## src/rtl/conv3_requant_pack_if.sv

```systemverilog
// Handshake and configuration bundle between the conv3 output stage and its neighbours.
// The master drives elements and config; the slave (the stage) drives the SRAM word side.
interface conv3_requant_pack_if #(
  parameter int ACC_W  = 25,
  parameter int ADDR_W = 16
);
  logic                     start;
  logic [ADDR_W-1:0]        cfg_base;
  logic [4:0]               cfg_shift;
  logic                     cfg_relu;
  logic                     in_valid;
  logic                     in_ready;
  logic signed [ACC_W-1:0]  acc_in;
  logic signed [ACC_W-1:0]  bias_in;
  logic                     in_last;
  logic                     out_valid;
  logic                     out_ready;
  logic [31:0]              out_data;
  logic [3:0]               out_be;
  logic [ADDR_W-1:0]        out_addr;
  logic                     busy;
  logic                     done;

  modport master (
    output start, cfg_base, cfg_shift, cfg_relu,
    output in_valid, acc_in, bias_in, in_last, out_ready,
    input  in_ready, out_valid, out_data, out_be, out_addr, busy, done
  );

  modport slave (
    input  start, cfg_base, cfg_shift, cfg_relu,
    input  in_valid, acc_in, bias_in, in_last, out_ready,
    output in_ready, out_valid, out_data, out_be, out_addr, busy, done
  );
endinterface

```

## src/rtl/conv3_requant_pack.sv

```systemverilog
// conv3 output stage: bias add, round-half-up shift, optional ReLU, int8 saturation,
// and packing of four lanes per 32-bit word toward the feature-map SRAM.
module conv3_requant_pack #(
  parameter int ACC_W  = 25,
  parameter int ADDR_W = 16
) (
  input  logic                  CLK,
  input  logic                  RSTn,
  conv3_requant_pack_if.slave   bus
);
  typedef enum logic [1:0] {ST_IDLE = 2'd0, ST_RUN = 2'd1, ST_DRAIN = 2'd2} state_t;

  localparam logic signed [ACC_W+1:0] RND_ONE = {{(ACC_W+1){1'b0}}, 1'b1};
  localparam logic signed [ACC_W+1:0] SAT_HI  = {{(ACC_W-5){1'b0}}, 7'h7F};
  localparam logic signed [ACC_W+1:0] SAT_LO  = {{(ACC_W-5){1'b1}}, 7'h00};
  localparam logic [ADDR_W-1:0]       ADDR_ONE = {{(ADDR_W-1){1'b0}}, 1'b1};

  // The sum is widened by one more bit so the rounding constant can never overflow it.
  function automatic logic [7:0] requant(input logic signed [ACC_W:0] sum,
                                         input logic [4:0] sh, input logic relu);
    logic signed [ACC_W+1:0] v_ext;
    logic signed [ACC_W+1:0] v_rnd;
    logic signed [ACC_W+1:0] v_r;
    v_ext = {sum[ACC_W], sum};
    if (sh != 5'd0) v_rnd = RND_ONE << (sh - 5'd1);
    else            v_rnd = '0;
    v_r = (v_ext + v_rnd) >>> sh;
    if (relu && (v_r < 0)) v_r = '0;
    else                   v_r = v_r;
    if (v_r > SAT_HI)      return 8'h7F;
    else if (v_r < SAT_LO) return 8'h80;
    else                   return v_r[7:0];
  endfunction

  state_t                  r_state;
  state_t                  w_state_nxt;
  logic                    r_busy;
  logic                    r_done;
  logic [4:0]              r_shift;
  logic                    r_relu;
  logic                    r_s1_valid;
  logic signed [ACC_W:0]   r_s1_sum;
  logic                    r_s1_last;
  logic [1:0]              r_lane_cnt;
  logic [31:0]             r_word;
  logic [3:0]              r_be;
  logic [ADDR_W-1:0]       r_addr;
  logic                    r_out_valid;
  logic                    r_out_last;
  logic [31:0]             r_out_data;
  logic [3:0]              r_out_be;
  logic [ADDR_W-1:0]       r_out_addr;

  logic                    w_adv;
  logic                    w_in_ready;
  logic                    w_accept;
  logic                    w_out_hs;
  logic                    w_last_hs;
  logic                    w_start;
  logic                    w_emit;
  logic [7:0]              w_byte;
  logic [31:0]             w_word;
  logic [3:0]              w_be;

  assign w_adv      = !(r_out_valid && !bus.out_ready);
  assign w_in_ready = (r_state == ST_RUN) && w_adv;
  assign w_accept   = bus.in_valid && w_in_ready;
  assign w_out_hs   = r_out_valid && bus.out_ready;
  assign w_last_hs  = (r_state == ST_DRAIN) && w_out_hs && r_out_last;
  assign w_start    = (r_state == ST_IDLE) && bus.start;
  assign w_emit     = r_s1_valid && ((r_lane_cnt == 2'd3) || r_s1_last);
  assign w_byte     = requant(r_s1_sum, r_shift, r_relu);

  // Next-state decode of the run controller.
  always_comb begin
    w_state_nxt = r_state;
    case (r_state)
      ST_IDLE:  if (bus.start) w_state_nxt = ST_RUN;   else w_state_nxt = ST_IDLE;
      ST_RUN:   if (w_accept && bus.in_last) w_state_nxt = ST_DRAIN; else w_state_nxt = ST_RUN;
      ST_DRAIN: if (w_last_hs) w_state_nxt = ST_IDLE;  else w_state_nxt = ST_DRAIN;
      default:  w_state_nxt = ST_IDLE;
    endcase
  end

  // Merge the freshly requantised byte into the lane selected by the lane counter.
  always_comb begin
    w_word = r_word;
    w_be   = r_be;
    case (r_lane_cnt)
      2'd0:    begin w_word[7:0]   = w_byte; w_be[0] = 1'b1; end
      2'd1:    begin w_word[15:8]  = w_byte; w_be[1] = 1'b1; end
      2'd2:    begin w_word[23:16] = w_byte; w_be[2] = 1'b1; end
      2'd3:    begin w_word[31:24] = w_byte; w_be[3] = 1'b1; end
      default: begin w_word = r_word; w_be = r_be; end
    endcase
  end

  // Controller state plus the busy/done status flags.
  always_ff @(posedge CLK or negedge RSTn) begin
    if (!RSTn) begin
      r_state <= ST_IDLE;
      r_busy  <= 1'b0;
      r_done  <= 1'b0;
    end else begin
      r_state <= w_state_nxt;
      r_busy  <= (w_state_nxt != ST_IDLE);
      r_done  <= w_last_hs;
    end
  end

  // Tile configuration captured on an accepted start.
  always_ff @(posedge CLK or negedge RSTn) begin
    if (!RSTn) begin
      r_shift <= 5'd0;
      r_relu  <= 1'b0;
    end else if (w_start) begin
      r_shift <= bus.cfg_shift;
      r_relu  <= bus.cfg_relu;
    end
  end

  // Datapath: S1 sum, S2 requant/pack, and the output word register; all stall on !adv.
  always_ff @(posedge CLK or negedge RSTn) begin
    if (!RSTn) begin
      r_s1_valid  <= 1'b0;
      r_s1_sum    <= '0;
      r_s1_last   <= 1'b0;
      r_lane_cnt  <= 2'd0;
      r_word      <= 32'h0000_0000;
      r_be        <= 4'h0;
      r_addr      <= '0;
      r_out_valid <= 1'b0;
      r_out_last  <= 1'b0;
      r_out_data  <= 32'h0000_0000;
      r_out_be    <= 4'h0;
      r_out_addr  <= '0;
    end else if (w_start) begin
      r_s1_valid <= 1'b0;
      r_lane_cnt <= 2'd0;
      r_word     <= 32'h0000_0000;
      r_be       <= 4'h0;
      r_addr     <= bus.cfg_base;
    end else if (w_adv) begin
      r_s1_valid <= w_accept;
      r_s1_sum   <= {bus.acc_in[ACC_W-1], bus.acc_in} + {bus.bias_in[ACC_W-1], bus.bias_in};
      r_s1_last  <= bus.in_last;
      if (w_emit) begin
        r_out_valid <= 1'b1;
        r_out_last  <= r_s1_last;
        r_out_data  <= w_word;
        r_out_be    <= w_be;
        r_out_addr  <= r_addr;
        r_addr      <= r_addr + ADDR_ONE;
        r_lane_cnt  <= 2'd0;
        r_word      <= 32'h0000_0000;
        r_be        <= 4'h0;
      end else begin
        // adv with a word pending implies it was just taken, so the slot frees up.
        r_out_valid <= 1'b0;
        if (r_s1_valid) begin
          r_lane_cnt <= r_lane_cnt + 2'd1;
          r_word     <= w_word;
          r_be       <= w_be;
        end
      end
    end
  end

  assign bus.in_ready  = w_in_ready;
  assign bus.out_valid = r_out_valid;
  assign bus.out_data  = r_out_data;
  assign bus.out_be    = r_out_be;
  assign bus.out_addr  = r_out_addr;
  assign bus.busy      = r_busy;
  assign bus.done      = r_done;
endmodule

```

## src/flat_wrapper.sv

```systemverilog
// flat-port wrapper written by rule: the top's interface ports become plain ports
module conv3_requant_pack_flat 
#(
  parameter int ACC_W  = 25,
  parameter int ADDR_W = 16
)
  (CLK, RSTn, bus_start, bus_cfg_base, bus_cfg_shift, bus_cfg_relu, bus_in_valid, bus_acc_in, bus_bias_in, bus_in_last, bus_out_ready, bus_in_ready, bus_out_valid, bus_out_data, bus_out_be, bus_out_addr, bus_busy, bus_done);
  conv3_requant_pack_if #(.ACC_W(ACC_W), .ADDR_W(ADDR_W)) bus_i ();
  input  logic CLK;
  input  logic RSTn;
  input wire logic [$bits(bus_i.start)-1:0] bus_start;
  input wire logic [$bits(bus_i.cfg_base)-1:0] bus_cfg_base;
  input wire logic [$bits(bus_i.cfg_shift)-1:0] bus_cfg_shift;
  input wire logic [$bits(bus_i.cfg_relu)-1:0] bus_cfg_relu;
  input wire logic [$bits(bus_i.in_valid)-1:0] bus_in_valid;
  input wire logic [$bits(bus_i.acc_in)-1:0] bus_acc_in;
  input wire logic [$bits(bus_i.bias_in)-1:0] bus_bias_in;
  input wire logic [$bits(bus_i.in_last)-1:0] bus_in_last;
  input wire logic [$bits(bus_i.out_ready)-1:0] bus_out_ready;
  output wire logic [$bits(bus_i.in_ready)-1:0] bus_in_ready;
  output wire logic [$bits(bus_i.out_valid)-1:0] bus_out_valid;
  output wire logic [$bits(bus_i.out_data)-1:0] bus_out_data;
  output wire logic [$bits(bus_i.out_be)-1:0] bus_out_be;
  output wire logic [$bits(bus_i.out_addr)-1:0] bus_out_addr;
  output wire logic [$bits(bus_i.busy)-1:0] bus_busy;
  output wire logic [$bits(bus_i.done)-1:0] bus_done;
  assign bus_i.start = bus_start;
  assign bus_i.cfg_base = bus_cfg_base;
  assign bus_i.cfg_shift = bus_cfg_shift;
  assign bus_i.cfg_relu = bus_cfg_relu;
  assign bus_i.in_valid = bus_in_valid;
  assign bus_i.acc_in = bus_acc_in;
  assign bus_i.bias_in = bus_bias_in;
  assign bus_i.in_last = bus_in_last;
  assign bus_i.out_ready = bus_out_ready;
  assign bus_in_ready = bus_i.in_ready;
  assign bus_out_valid = bus_i.out_valid;
  assign bus_out_data = bus_i.out_data;
  assign bus_out_be = bus_i.out_be;
  assign bus_out_addr = bus_i.out_addr;
  assign bus_busy = bus_i.busy;
  assign bus_done = bus_i.done;
  conv3_requant_pack #(.ACC_W(ACC_W), .ADDR_W(ADDR_W)) u_core (.CLK(CLK), .RSTn(RSTn), .bus(bus_i));
endmodule
```

## config.mk

```make
export PLATFORM = ihp-sg13g2
export DESIGN_NAME = conv3_requant_pack_flat
export DESIGN_NICKNAME = d
export VERILOG_FILES = /design/src/rtl/conv3_requant_pack_if.sv /design/src/rtl/conv3_requant_pack.sv /design/src/flat_wrapper.sv
export SDC_FILE = /design/constraint.sdc
export NUM_CORES = 1
export LEC_CHECK = 0
export BUFFER_PORTS_ARGS = -buffer_cell sg13g2_buf_1
export CAP_MARGIN = 30
export CORE_MARGIN = 20
export CORE_UTILIZATION = 55
export CTS_CLUSTER_SIZE = 6
export DETAILED_ROUTE_END_ITERATION = 16
export MAX_ROUTING_LAYER = Metal4
export PLACE_DENSITY = 0.83
export SKIP_CTS_REPAIR_TIMING = 1
export SLEW_MARGIN = 20
export SYNTH_ARGS = -nofsm -noshare
export SYNTH_HDL_FRONTEND = slang
export SYNTH_SLANG_ARGS = --single-unit
export TNS_END_PERCENT = 20
```

## constraint.sdc

```tcl
create_clock -name CLK -period 3.3 [get_ports CLK]
set_input_delay 0.165 -clock CLK [delete_from_list [all_inputs] [get_ports CLK]]
set_output_delay 0.165 -clock CLK [all_outputs]
set_load 0.01 [all_outputs]
```

==> results of run 1 <==
==> cell families (layout without fill, tap and decap cells) <==
logic type,count (synthesis),count (layout),share of synthesized area
buf+inv,193,529,0.0742
simple gates,606,606,0.256
xor+xnor,85,85,0.0597
flops,146,146,0.346
compound gates,445,445,0.218
mux,48,48,0.0469
==> state kept, by name, summed over array words and instances, names as in the netlist <==
signal                flops
u_core.r_lane_cnt         2
u_core.r_shift            5
u_core.bus.done           1
u_core.r_s1_valid         1
u_core.r_addr            16
u_core.r_state            2
u_core.bus.out_addr      16
u_core.bus.out_data      32
u_core.bus.out_valid      1
u_core.r_s1_last          1
u_core.r_relu             1
u_core.bus.busy           1
u_core.r_word            32
u_core.r_be               4
u_core.r_s1_sum          26
u_core.r_out_last         1
u_core.bus.out_be         4
==> worst paths after layout <==
path,startpoint,endpoint,slack (ns),cells past startpoint
setup / recovery,u_core.r_shift[2]$_DFFE_PN0P_,u_core.bus.out_data[14]$_DFFE_PN0P_,-0.11,24
hold / removal,bus_cfg_shift[1],u_core.r_shift[1]$_DFFE_PN0P_,0.03,3
setup reg to reg,u_core.r_shift[2]$_DFFE_PN0P_,u_core.bus.out_data[14]$_DFFE_PN0P_,-0.11,24
min in group asynchronous,RSTn,u_core.r_word[1]$_DFFE_PN0P_,0.16,1
hold reg to reg,u_core.r_be[3]$_DFFE_PN0P_,u_core.r_be[3]$_DFFE_PN0P_,0.28,1
max in group asynchronous,RSTn,u_core.bus.out_data[13]$_DFFE_PN0P_,2.16,5
==> routing by layer <==
| layer | up-vias | global-route usage |
|---|---|---|
| Metal5 | - | - |
| Metal1 | 6081 | - |
| Metal3 | 915 | 0.168 |
| Metal2 | 5882 | 0.295 |
| Metal4 | 0 | 0.00423 |
==> cells in the final DEF (no fill, tap or decap), types with 46 or more instances in the layout <==
cell,instances
a21oi_1,116
dfrbpq_1,141
inv_1,62
o21ai_1,204
and3_1,47
nor2_1,110
nand2_1,196
buf_8,46
xnor2_1,68
buf_1,351
==> power groups by stage <==
stage	Clock [uW]	Combinational, uW	Sequential [uW]
after detailed placement	0	783	2530
after floorplan	0	583	2480
after global placement	0	764	2530
after CTS	2110	790	2510
final	2120	895	2510
after global routing	2220	968	2520
==> worst max-delay path, cell delays in order (launching register included) <==
cell      delay [ns]
dfrbpq_2        0.24
buf_8           0.11
nand3b_1        0.15
o21ai_1         0.14
a22oi_1         0.14
o21ai_1         0.15
nand4_1         0.15
a21o_2          0.18
a221oi_1        0.21
buf_2           0.16
nor2_2          0.06
mux2_1          0.15
a221oi_1        0.07
buf_2           0.12
buf_8           0.08
a22oi_1         0.09
o21ai_1         0.12
a22oi_1         0.16
nand3_1         0.16
nor3_2          0.13
a21o_1          0.15
buf_8           0.09
a21oi_2         0.07
buf_8           0.11
o21ai_1         0.13
==> layout make-up <==
cell class	count	area, sq um	share of cell area
multi-input combinational	1184	12200	0.493
sequential	146	7160	0.290
timing repair buffer	417	3510	0.142
clock buffer	49	1500	0.0609
inverter	49	269	0.0109
clock inverter	14	76.2	0.00309
==> per-stage QoR <==
step | area (sq um) | hold slack (ns) | cells
final | 24700 | 0.0267 | 1859
after global placement | 22100 | 0.264 | 1724
after detailed placement | 22100 | 0.267 | 1724
after floorplan | 20700 | 0.256 | 1523
after CTS | 23600 | -0.0563 | 1787
after global routing | 24700 | 0.0130 | 1859
==> metrics.txt, run 1 <==
final hold violation count=0; Peak supply drop=5.66 mV; Via-to-Cell Ratio=6.93; GRT overflow=0; nets=1,925; synth cell count leaders=204 x o21ai_1, 198 x nand2_1, 146 x dfrbpq_1, 122 x a21oi_1, 114 x nor2_1; Die Footprint=54,700 sq um; share of cells above drive strength 1=0.0769; Power, Total=5530 uW; post-DP HPWL=37,500 um; Switch Pwr=1240 uW; Root Driver=buf_8; first-pass GRT wire length=74,700 um; post-synthesis cell count=1,523; gp weighted congestion=0.675; Iteration-0 DRC Markers=1,121; antenna-violating nets left=0; Clk pin slew, worst setup/hold paths=0.03 ns; fin crit share=1.03; top cell type's share of synthesized area=0.346; core area=36,600 sq um; total number of vias=12.9k; Worst Max-Slew Pin Slew=0.506 ns; gr usage total=0.157; cell-internal power=4290 uW; Diodes inserted=0; maxcap violations=0; Worst EP required=3.53 ns; Filler cells=1,720; Slew HR=0.798; syn avg cell area=13.6 sq um; YS warnings=1; sequential fraction of the synthesis area=0.346; Metal4 wire length=5740 um; dpl ws=-0.139 ns; fin. max-slew vios=0; Area contributors post-synth=dfrbpq_1 35%, o21ai_1 8.9%, nand2_1 6.9%; Clock Sinks=146; die height=234 um; status=finished, violations left; ys flop type=dfrbpq_1; Final Worst Setup Slack=-0.106 ns; Final Critical Period=3.41 ns; fin util=0.675; Arrival @ worst endpoint=3.63 ns; initial antenna violation count=0; WS Path Type=register to register; fmax=0.294 GHz; row cnt=50; switching share of power=0.224; PortBufs=133; IO Count=134; Die W=234 um; Clock Path Buffers=3; synth-to-layout area growth=19.3%; setup violators final=48; largest net degree at the start of global routing=17; Total Wirelength=51,400 um; PD cells=224 nW/um^2; count of cell types in the netlist=36; crit start category=register; Critical Path Fanout Max=8; Clk Latency, worst-skew pair=0.38 ns; DRT Pass-1 Iters=8; Reg power frac=0.455; Hold Path Class=input port to register; setup_tns=-2.76 ns; initial cell density of the core=0.566; #FFs+latches synth=146; routed wl Metal3=21,000 um; max-fanout violation count=1; Metal2 Wirelength=24,600 um; number of global-route vias before repair=11.5k; failing checks=fanout limit, setup timing; top sig layer=Metal4; most common cell in the netlist=o21ai_1; Leakage=0.917 uW; syn nets=1,601; power share of the combinational group=0.162; RSZ-0062 raised after global routing=true; DRC Markers=0; TritonCTS clock tree=done; H-tree depth=5; Synth Cell Area=20,700 sq um; post-synth top area cell=dfrbpq_1; Setup crit end kind=register; clock network power share=0.383; post-DR wirelength/cell=27.6 um; Num CTS Buffers=49; Final Skew=0.0240 ns; n_taps=0
Note: power is estimated with default switching activity, not from simulation.
==> inputs of run 2 (changes only) <==
--- a/config.mk
+++ b/config.mk
@@ -13,6 +13,7 @@
 export DETAILED_ROUTE_END_ITERATION = 16
 export MAX_ROUTING_LAYER = Metal4
 export PLACE_DENSITY = 0.83
+export SETUP_SLACK_MARGIN = 0.5
 export SKIP_CTS_REPAIR_TIMING = 1
 export SLEW_MARGIN = 20
 export SYNTH_ARGS = -nofsm -noshare
==> run 2 against run 1 <==
  * The flow still finishes with violations (fanout limit, setup timing)
  * Design area rose by 0.26%
  * Register-to-register slack worse by 0.08 ns
  * Sequential cell count did not move
  * Via count down 1.8%
  * Final cell count is 0.32% higher
  * Non-clock buffer count increased by 6
  * Worst setup slack got worse by 0.077 ns
  * Worst hold slack got worse by 0.018 ns
  * Clock power about the same
  * Sequential power barely moved
  * Clock skew decreased by 0.016 ns
  * Critical endpoint is now u_core.bus.out_data[13]$_DFFE_PN0P_
==> metrics.txt, run 2 (same netlist as run 1, synthesis figures left out) <==
total number of vias=12.6k; final hold violation count=0; fin crit share=1.06; core area=36,600 sq um; share of cells above drive strength 1=0.0745; maxcap violations=0; Final Skew=0.00827 ns; setup_tns=-5.76 ns; largest net degree at the start of global routing=17; Clk Latency, worst-skew pair=0.38 ns; status=finished, violations left; initial cell density of the core=0.566; TritonCTS clock tree=done; Clock Path Buffers=3; PortBufs=133; Leakage=0.905 uW; Filler cells=1,752; initial antenna violation count=0; Final Critical Period=3.48 ns; Num CTS Buffers=49; first-pass GRT wire length=75,600 um; Total Wirelength=50,200 um; Hold Slack=0.00851 ns; most frequent cells in the layout=360 x buf_1, 204 x o21ai_1, 197 x nand2_1; PD cells=223 nW/um^2; Iteration-0 DRC Markers=1,252; crit start category=register; post-DR wirelength/cell=26.9 um; DRC Markers=0; commonest non-fill, non-tap cell in the layout=buf_1; gp weighted congestion=0.658; Root Driver=buf_8; WS Path Type=register to register; Via-to-Cell Ratio=6.78; DRT Pass-1 Iters=5; max-fanout violation count=1; Peak supply drop=3.70 mV; failing checks=fanout limit, setup timing; Worst EP required=3.52 ns; number of global-route vias before repair=11.7k; gr usage total=0.158; antenna-violating nets left=0; fin. max-slew vios=0; Critical Path Fanout Max=7; synth-to-layout area growth=19.6%; Hold Path Class=input port to register; Worst Max-Slew Pin Slew=0.403 ns; Die Footprint=54,700 sq um; Slew HR=0.839; IO Count=134; nets=1,931; Setup crit end kind=register; Diodes inserted=0; Clock Sinks=146; Clk pin slew, worst setup/hold paths=0.03 ns; n_taps=0; GRT overflow=0; Arrival @ worst endpoint=3.70 ns; post-DP HPWL=37,600 um; H-tree depth=5; RSZ-0062 raised after global routing=true; fmax=0.287 GHz; setup violators final=49; row cnt=50; Final Worst Setup Slack=-0.183 ns; Die W=234 um; die height=234 um
-- run 2: changes by cell type in the layout (fill, tap and decap cells not counted), moves of 2 or more --
cell / previous run / this run
nor4_1: 13 / 11
nor4_2: 5 / 7
nor3_1: 33 / 35
nor2b_1: 22 / 24
a21oi_2: 16 / 18
a21oi_1: 116 / 114
nor3_2: 6 / 4
nor2_2: 7 / 5
nor2_1: 110 / 112
buf_1: 351 / 360
buf_2: 28 / 25
nor2b_2: 4 / 2
-- run 2: path summary, 6_finish.rpt --
check                                         startpoint                                   to  slack (ns)  depth (start not counted)
max                        u_core.r_shift[1]$_DFFE_PN0P_  u_core.bus.out_data[13]$_DFFE_PN0P_       -0.18                         26
min                                      bus_cfg_base[8]         u_core.r_addr[8]$_DFFE_PN0P_       0.009                          3
max reg2reg                u_core.r_shift[1]$_DFFE_PN0P_  u_core.bus.out_data[13]$_DFFE_PN0P_       -0.18                         26
min reg2reg                u_core.r_word[30]$_DFFE_PN0P_        u_core.r_word[30]$_DFFE_PN0P_        0.27                          1
max in group asynchronous                           RSTn  u_core.bus.out_data[19]$_DFFE_PN0P_        2.20                          5
min in group asynchronous                           RSTn           u_core.r_be[1]$_DFFE_PN0P_        0.16                          1
-- run 2: stage by stage --
step	setup slack, ns	power, uW	instances	area (sq um)	util
4_1_cts	-0.226	5440	1811	23800	0.651
6_report	-0.183	5530	1865	24700	0.677
5_1_grt	-0.349	5700	1865	24700	0.677
3_3_place_gp	-0.0174	3300	1748	22200	0.607
3_5_place_dp	-0.178	3320	1748	22200	0.607
2_1_floorplan	0.213	3070	1523	20700	-
-- run 2: cell type report --
type | count | area, sq um | share of cell area
clock inverters | 14 | 76.2 | 0.00308
inverters | 49 | 269 | 0.0109
clock buffers | 49 | 1500 | 0.0608
flip-flops and latches | 146 | 7160 | 0.289
repair buffers | 423 | 3570 | 0.144
multi-input cells | 1184 | 12200 | 0.492
-- run 2: critical path, stage by stage (launching register included) --
cell,delay [ns]
dfrbpq_2,0.21
buf_2,0.11
nor2b_1,0.14
buf_2,0.18
nand2_1,0.10
a21oi_1,0.09
o21ai_1,0.09
nand4_1,0.09
buf_1,0.09
a21oi_2,0.04
o21ai_1,0.19
a21o_1,0.21
buf_2,0.11
nand3b_1,0.10
a221oi_1,0.23
buf_1,0.13
nand2b_1,0.09
nand4_1,0.19
buf_1,0.13
nand4_1,0.05
a221oi_1,0.06
a21o_2,0.17
a21oi_2,0.09
buf_4,0.14
a21oi_2,0.05
buf_8,0.09
o21ai_1,0.12
-- run 2: metal layers --
| metal | up-vias | routed length, um | GRT usage |
|---|---|---|---|
| Metal5 | - | 0 | - |
| Metal4 | 0 | 4830 | 0.00607 |
| Metal3 | 823 | 21000 | 0.173 |
| Metal2 | 5718 | 24400 | 0.290 |
| Metal1 | 6105 | - | - |
-- run 2: power by group --
group          total, uW  switching, uW  internal (uW)
combinational        881            494            387
clock               2130            676           1450
sequential          2520           67.7           2450
==> inputs of run 3 (changes only) <==
--- a/config.mk
+++ b/config.mk
@@ -8,11 +8,11 @@
 export BUFFER_PORTS_ARGS = -buffer_cell sg13g2_buf_1
 export CAP_MARGIN = 30
 export CORE_MARGIN = 20
-export CORE_UTILIZATION = 55
+export CORE_UTILIZATION = 43
 export CTS_CLUSTER_SIZE = 6
 export DETAILED_ROUTE_END_ITERATION = 16
 export MAX_ROUTING_LAYER = Metal4
-export PLACE_DENSITY = 0.83
+export PLACE_DENSITY = 0.68
 export SETUP_SLACK_MARGIN = 0.5
 export SKIP_CTS_REPAIR_TIMING = 1
 export SLEW_MARGIN = 20
==> run 3 against run 2 <==
  * The run still ends with fanout limit, setup timing unresolved
  * Utilization down 14 points
  * Worst setup slack got worse by 0.045 ns
  * Routed wire length rose by 2.9%
  * Combinational power up 6.9%
  * Clock power is essentially flat
  * Sequential share of layout area shrank 0.72 points
  * Critical path type unchanged
  * Largest cell class unchanged
==> metrics.txt, run 3 (same netlist as run 1, synthesis figures left out) <==
gr usage total=0.133; total number of vias=12.6k; Slew HR=0.832; Hold Path Class=input port to register; Via-to-Cell Ratio=6.49; Diodes inserted=0; Post-Place Cell Area=23,000 sq um; most frequent cells in the layout=436 x buf_1, 204 x o21ai_1, 198 x nand2_1; Total Wirelength=51,700 um; RSZ-0062 raised after global routing=true; Root Driver=buf_8; Leakage=1.50 uW; Clock Sinks=146; fmax=0.283 GHz; GRT overflow=0; DRT Pass-1 Iters=5; fin. max-slew vios=0; fin crit share=1.07; WS Path Type=register to register; fin util=0.538; post-DR wirelength/cell=26.6 um; Final Worst Setup Slack=-0.228 ns; initial antenna violation count=0; commonest non-fill, non-tap cell in the layout=buf_1; Iteration-0 DRC Markers=796; Arrival @ worst endpoint=3.78 ns; Die Footprint=67,200 sq um; final hold violation count=0; area of the multi-input gates=12,200 sq um; DP Cell Count=1,843; share of cells above drive strength 1=0.0750; H-tree depth=5; Layout Cells excl Fill=1,946; Power, Total=5590 uW; DRC Markers=0; Worst Max-Slew Pin Slew=0.422 ns; design area=25,400 sq um; PortBufs=133; status=finished, violations left; nets=2,012; Filler cells=2,725; PD cells=220 nW/um^2; sequential cell area=7160 sq um; row cnt=57; failing checks=fanout limit, setup timing; Clock Path Buffers=3; Peak supply drop=4.20 mV; first-pass GRT wire length=79,000 um; Num CTS Buffers=49; max-fanout violation count=1; n_taps=0; Die W=259 um; initial cell density of the core=0.439; Clk Latency, worst-skew pair=0.38 ns; post-DP HPWL=40,000 um; worst reg2reg setup slack=-0.23 ns; Worst EP required=3.55 ns; Critical Path Fanout Max=8; setup violators final=49; largest net degree at the start of global routing=17; antenna-violating nets left=0; Final Skew=0.0193 ns; Final Critical Period=3.53 ns; crit start category=register; synth-to-layout area growth=22.7%; number of global-route vias before repair=12.2k; Setup crit end kind=register; TritonCTS clock tree=done; Hold Slack=0.0102 ns; die height=259 um; gp weighted congestion=0.703; Clk pin slew, worst setup/hold paths=0.03 ns; maxcap violations=0; core area=47,200 sq um; IO Count=134
## run 3: changes by cell type in the layout (fill, tap and decap cells not counted), moves of 2 or more
cell     delta
nor4_1      -2
a21oi_2     +2
a21oi_1     -2
buf_2       +4
buf_1      +76
nor4_2      +2
## run 3: cell type report
| type | instances | area share |
|---|---|---|
| clock inverters | 14 | 0.00300 |
| flip-flops and latches | 146 | 0.282 |
| multi-input cells | 1184 | 0.480 |
| repair buffers | 504 | 0.165 |
| inverters | 49 | 0.0106 |
| clock buffers | 49 | 0.0593 |
## run 3: stage by stage
| step | TNS (ns) | worst slack, ns |
|---|---|---|
| floorplan | 0 | 0.213 |
| global placement | -3.56 | -0.0901 |
| detailed placement | -4.90 | -0.131 |
| CTS | -5.78 | -0.160 |
| global route | -14.06 | -0.341 |
| finish | -8.85 | -0.228 |
## run 3: where the power goes
group	internal (uW)	switching (uW)	total (uW)
Sequential	2450	56.6	2510
Clock	1450	686	2140
Combinational	422	520	942
Total	4320	1260	5590
## run 3: final timing paths
kind,start,end,depth (start not counted)
worst min-delay path,bus_acc_in[0],u_core.r_s1_sum[0]$_DFFE_PN0P_,3
min in group asynchronous,RSTn,u_core.bus.out_be[0]$_DFFE_PN0P_,2
max in group asynchronous,RSTn,u_core.r_s1_sum[22]$_DFFE_PN0P_,5
worst max-delay path,u_core.r_shift[1]$_DFFE_PN0P_,u_core.bus.out_data[20]$_DFFE_PN0P_,25
worst max register to register,u_core.r_shift[1]$_DFFE_PN0P_,u_core.bus.out_data[20]$_DFFE_PN0P_,25
worst min register to register,u_core.r_word[30]$_DFFE_PN0P_,u_core.r_word[30]$_DFFE_PN0P_,1
## run 3: worst max-delay path, stage by stage, from the launching register on
cell      delay, ns
dfrbpq_2       0.23
buf_4          0.13
nand3b_1       0.19
nor3_1         0.13
o21ai_1        0.09
o21ai_1        0.08
nand4_1        0.17
buf_1          0.10
a21o_2         0.14
a221oi_1       0.20
buf_2          0.14
nor2_2         0.05
mux2_1         0.13
a221oi_1       0.17
buf_2          0.13
buf_1          0.09
a22oi_1        0.09
o21ai_1        0.11
a22oi_1        0.14
a221oi_1       0.23
and3_1         0.18
a21oi_2        0.09
buf_4          0.10
a21oi_2        0.09
buf_2          0.12
o21ai_1        0.07
## run 3: layer usage
| layer | routed length (um) | global-route usage | up-vias |
|---|---|---|---|
| Metal5 | 0 | - | - |
| Metal1 | - | - | 6262 |
| Metal4 | 3490 | 0.00485 | 0 |
| Metal2 | 26500 | 0.245 | 5823 |
| Metal3 | 21700 | 0.146 | 551 |
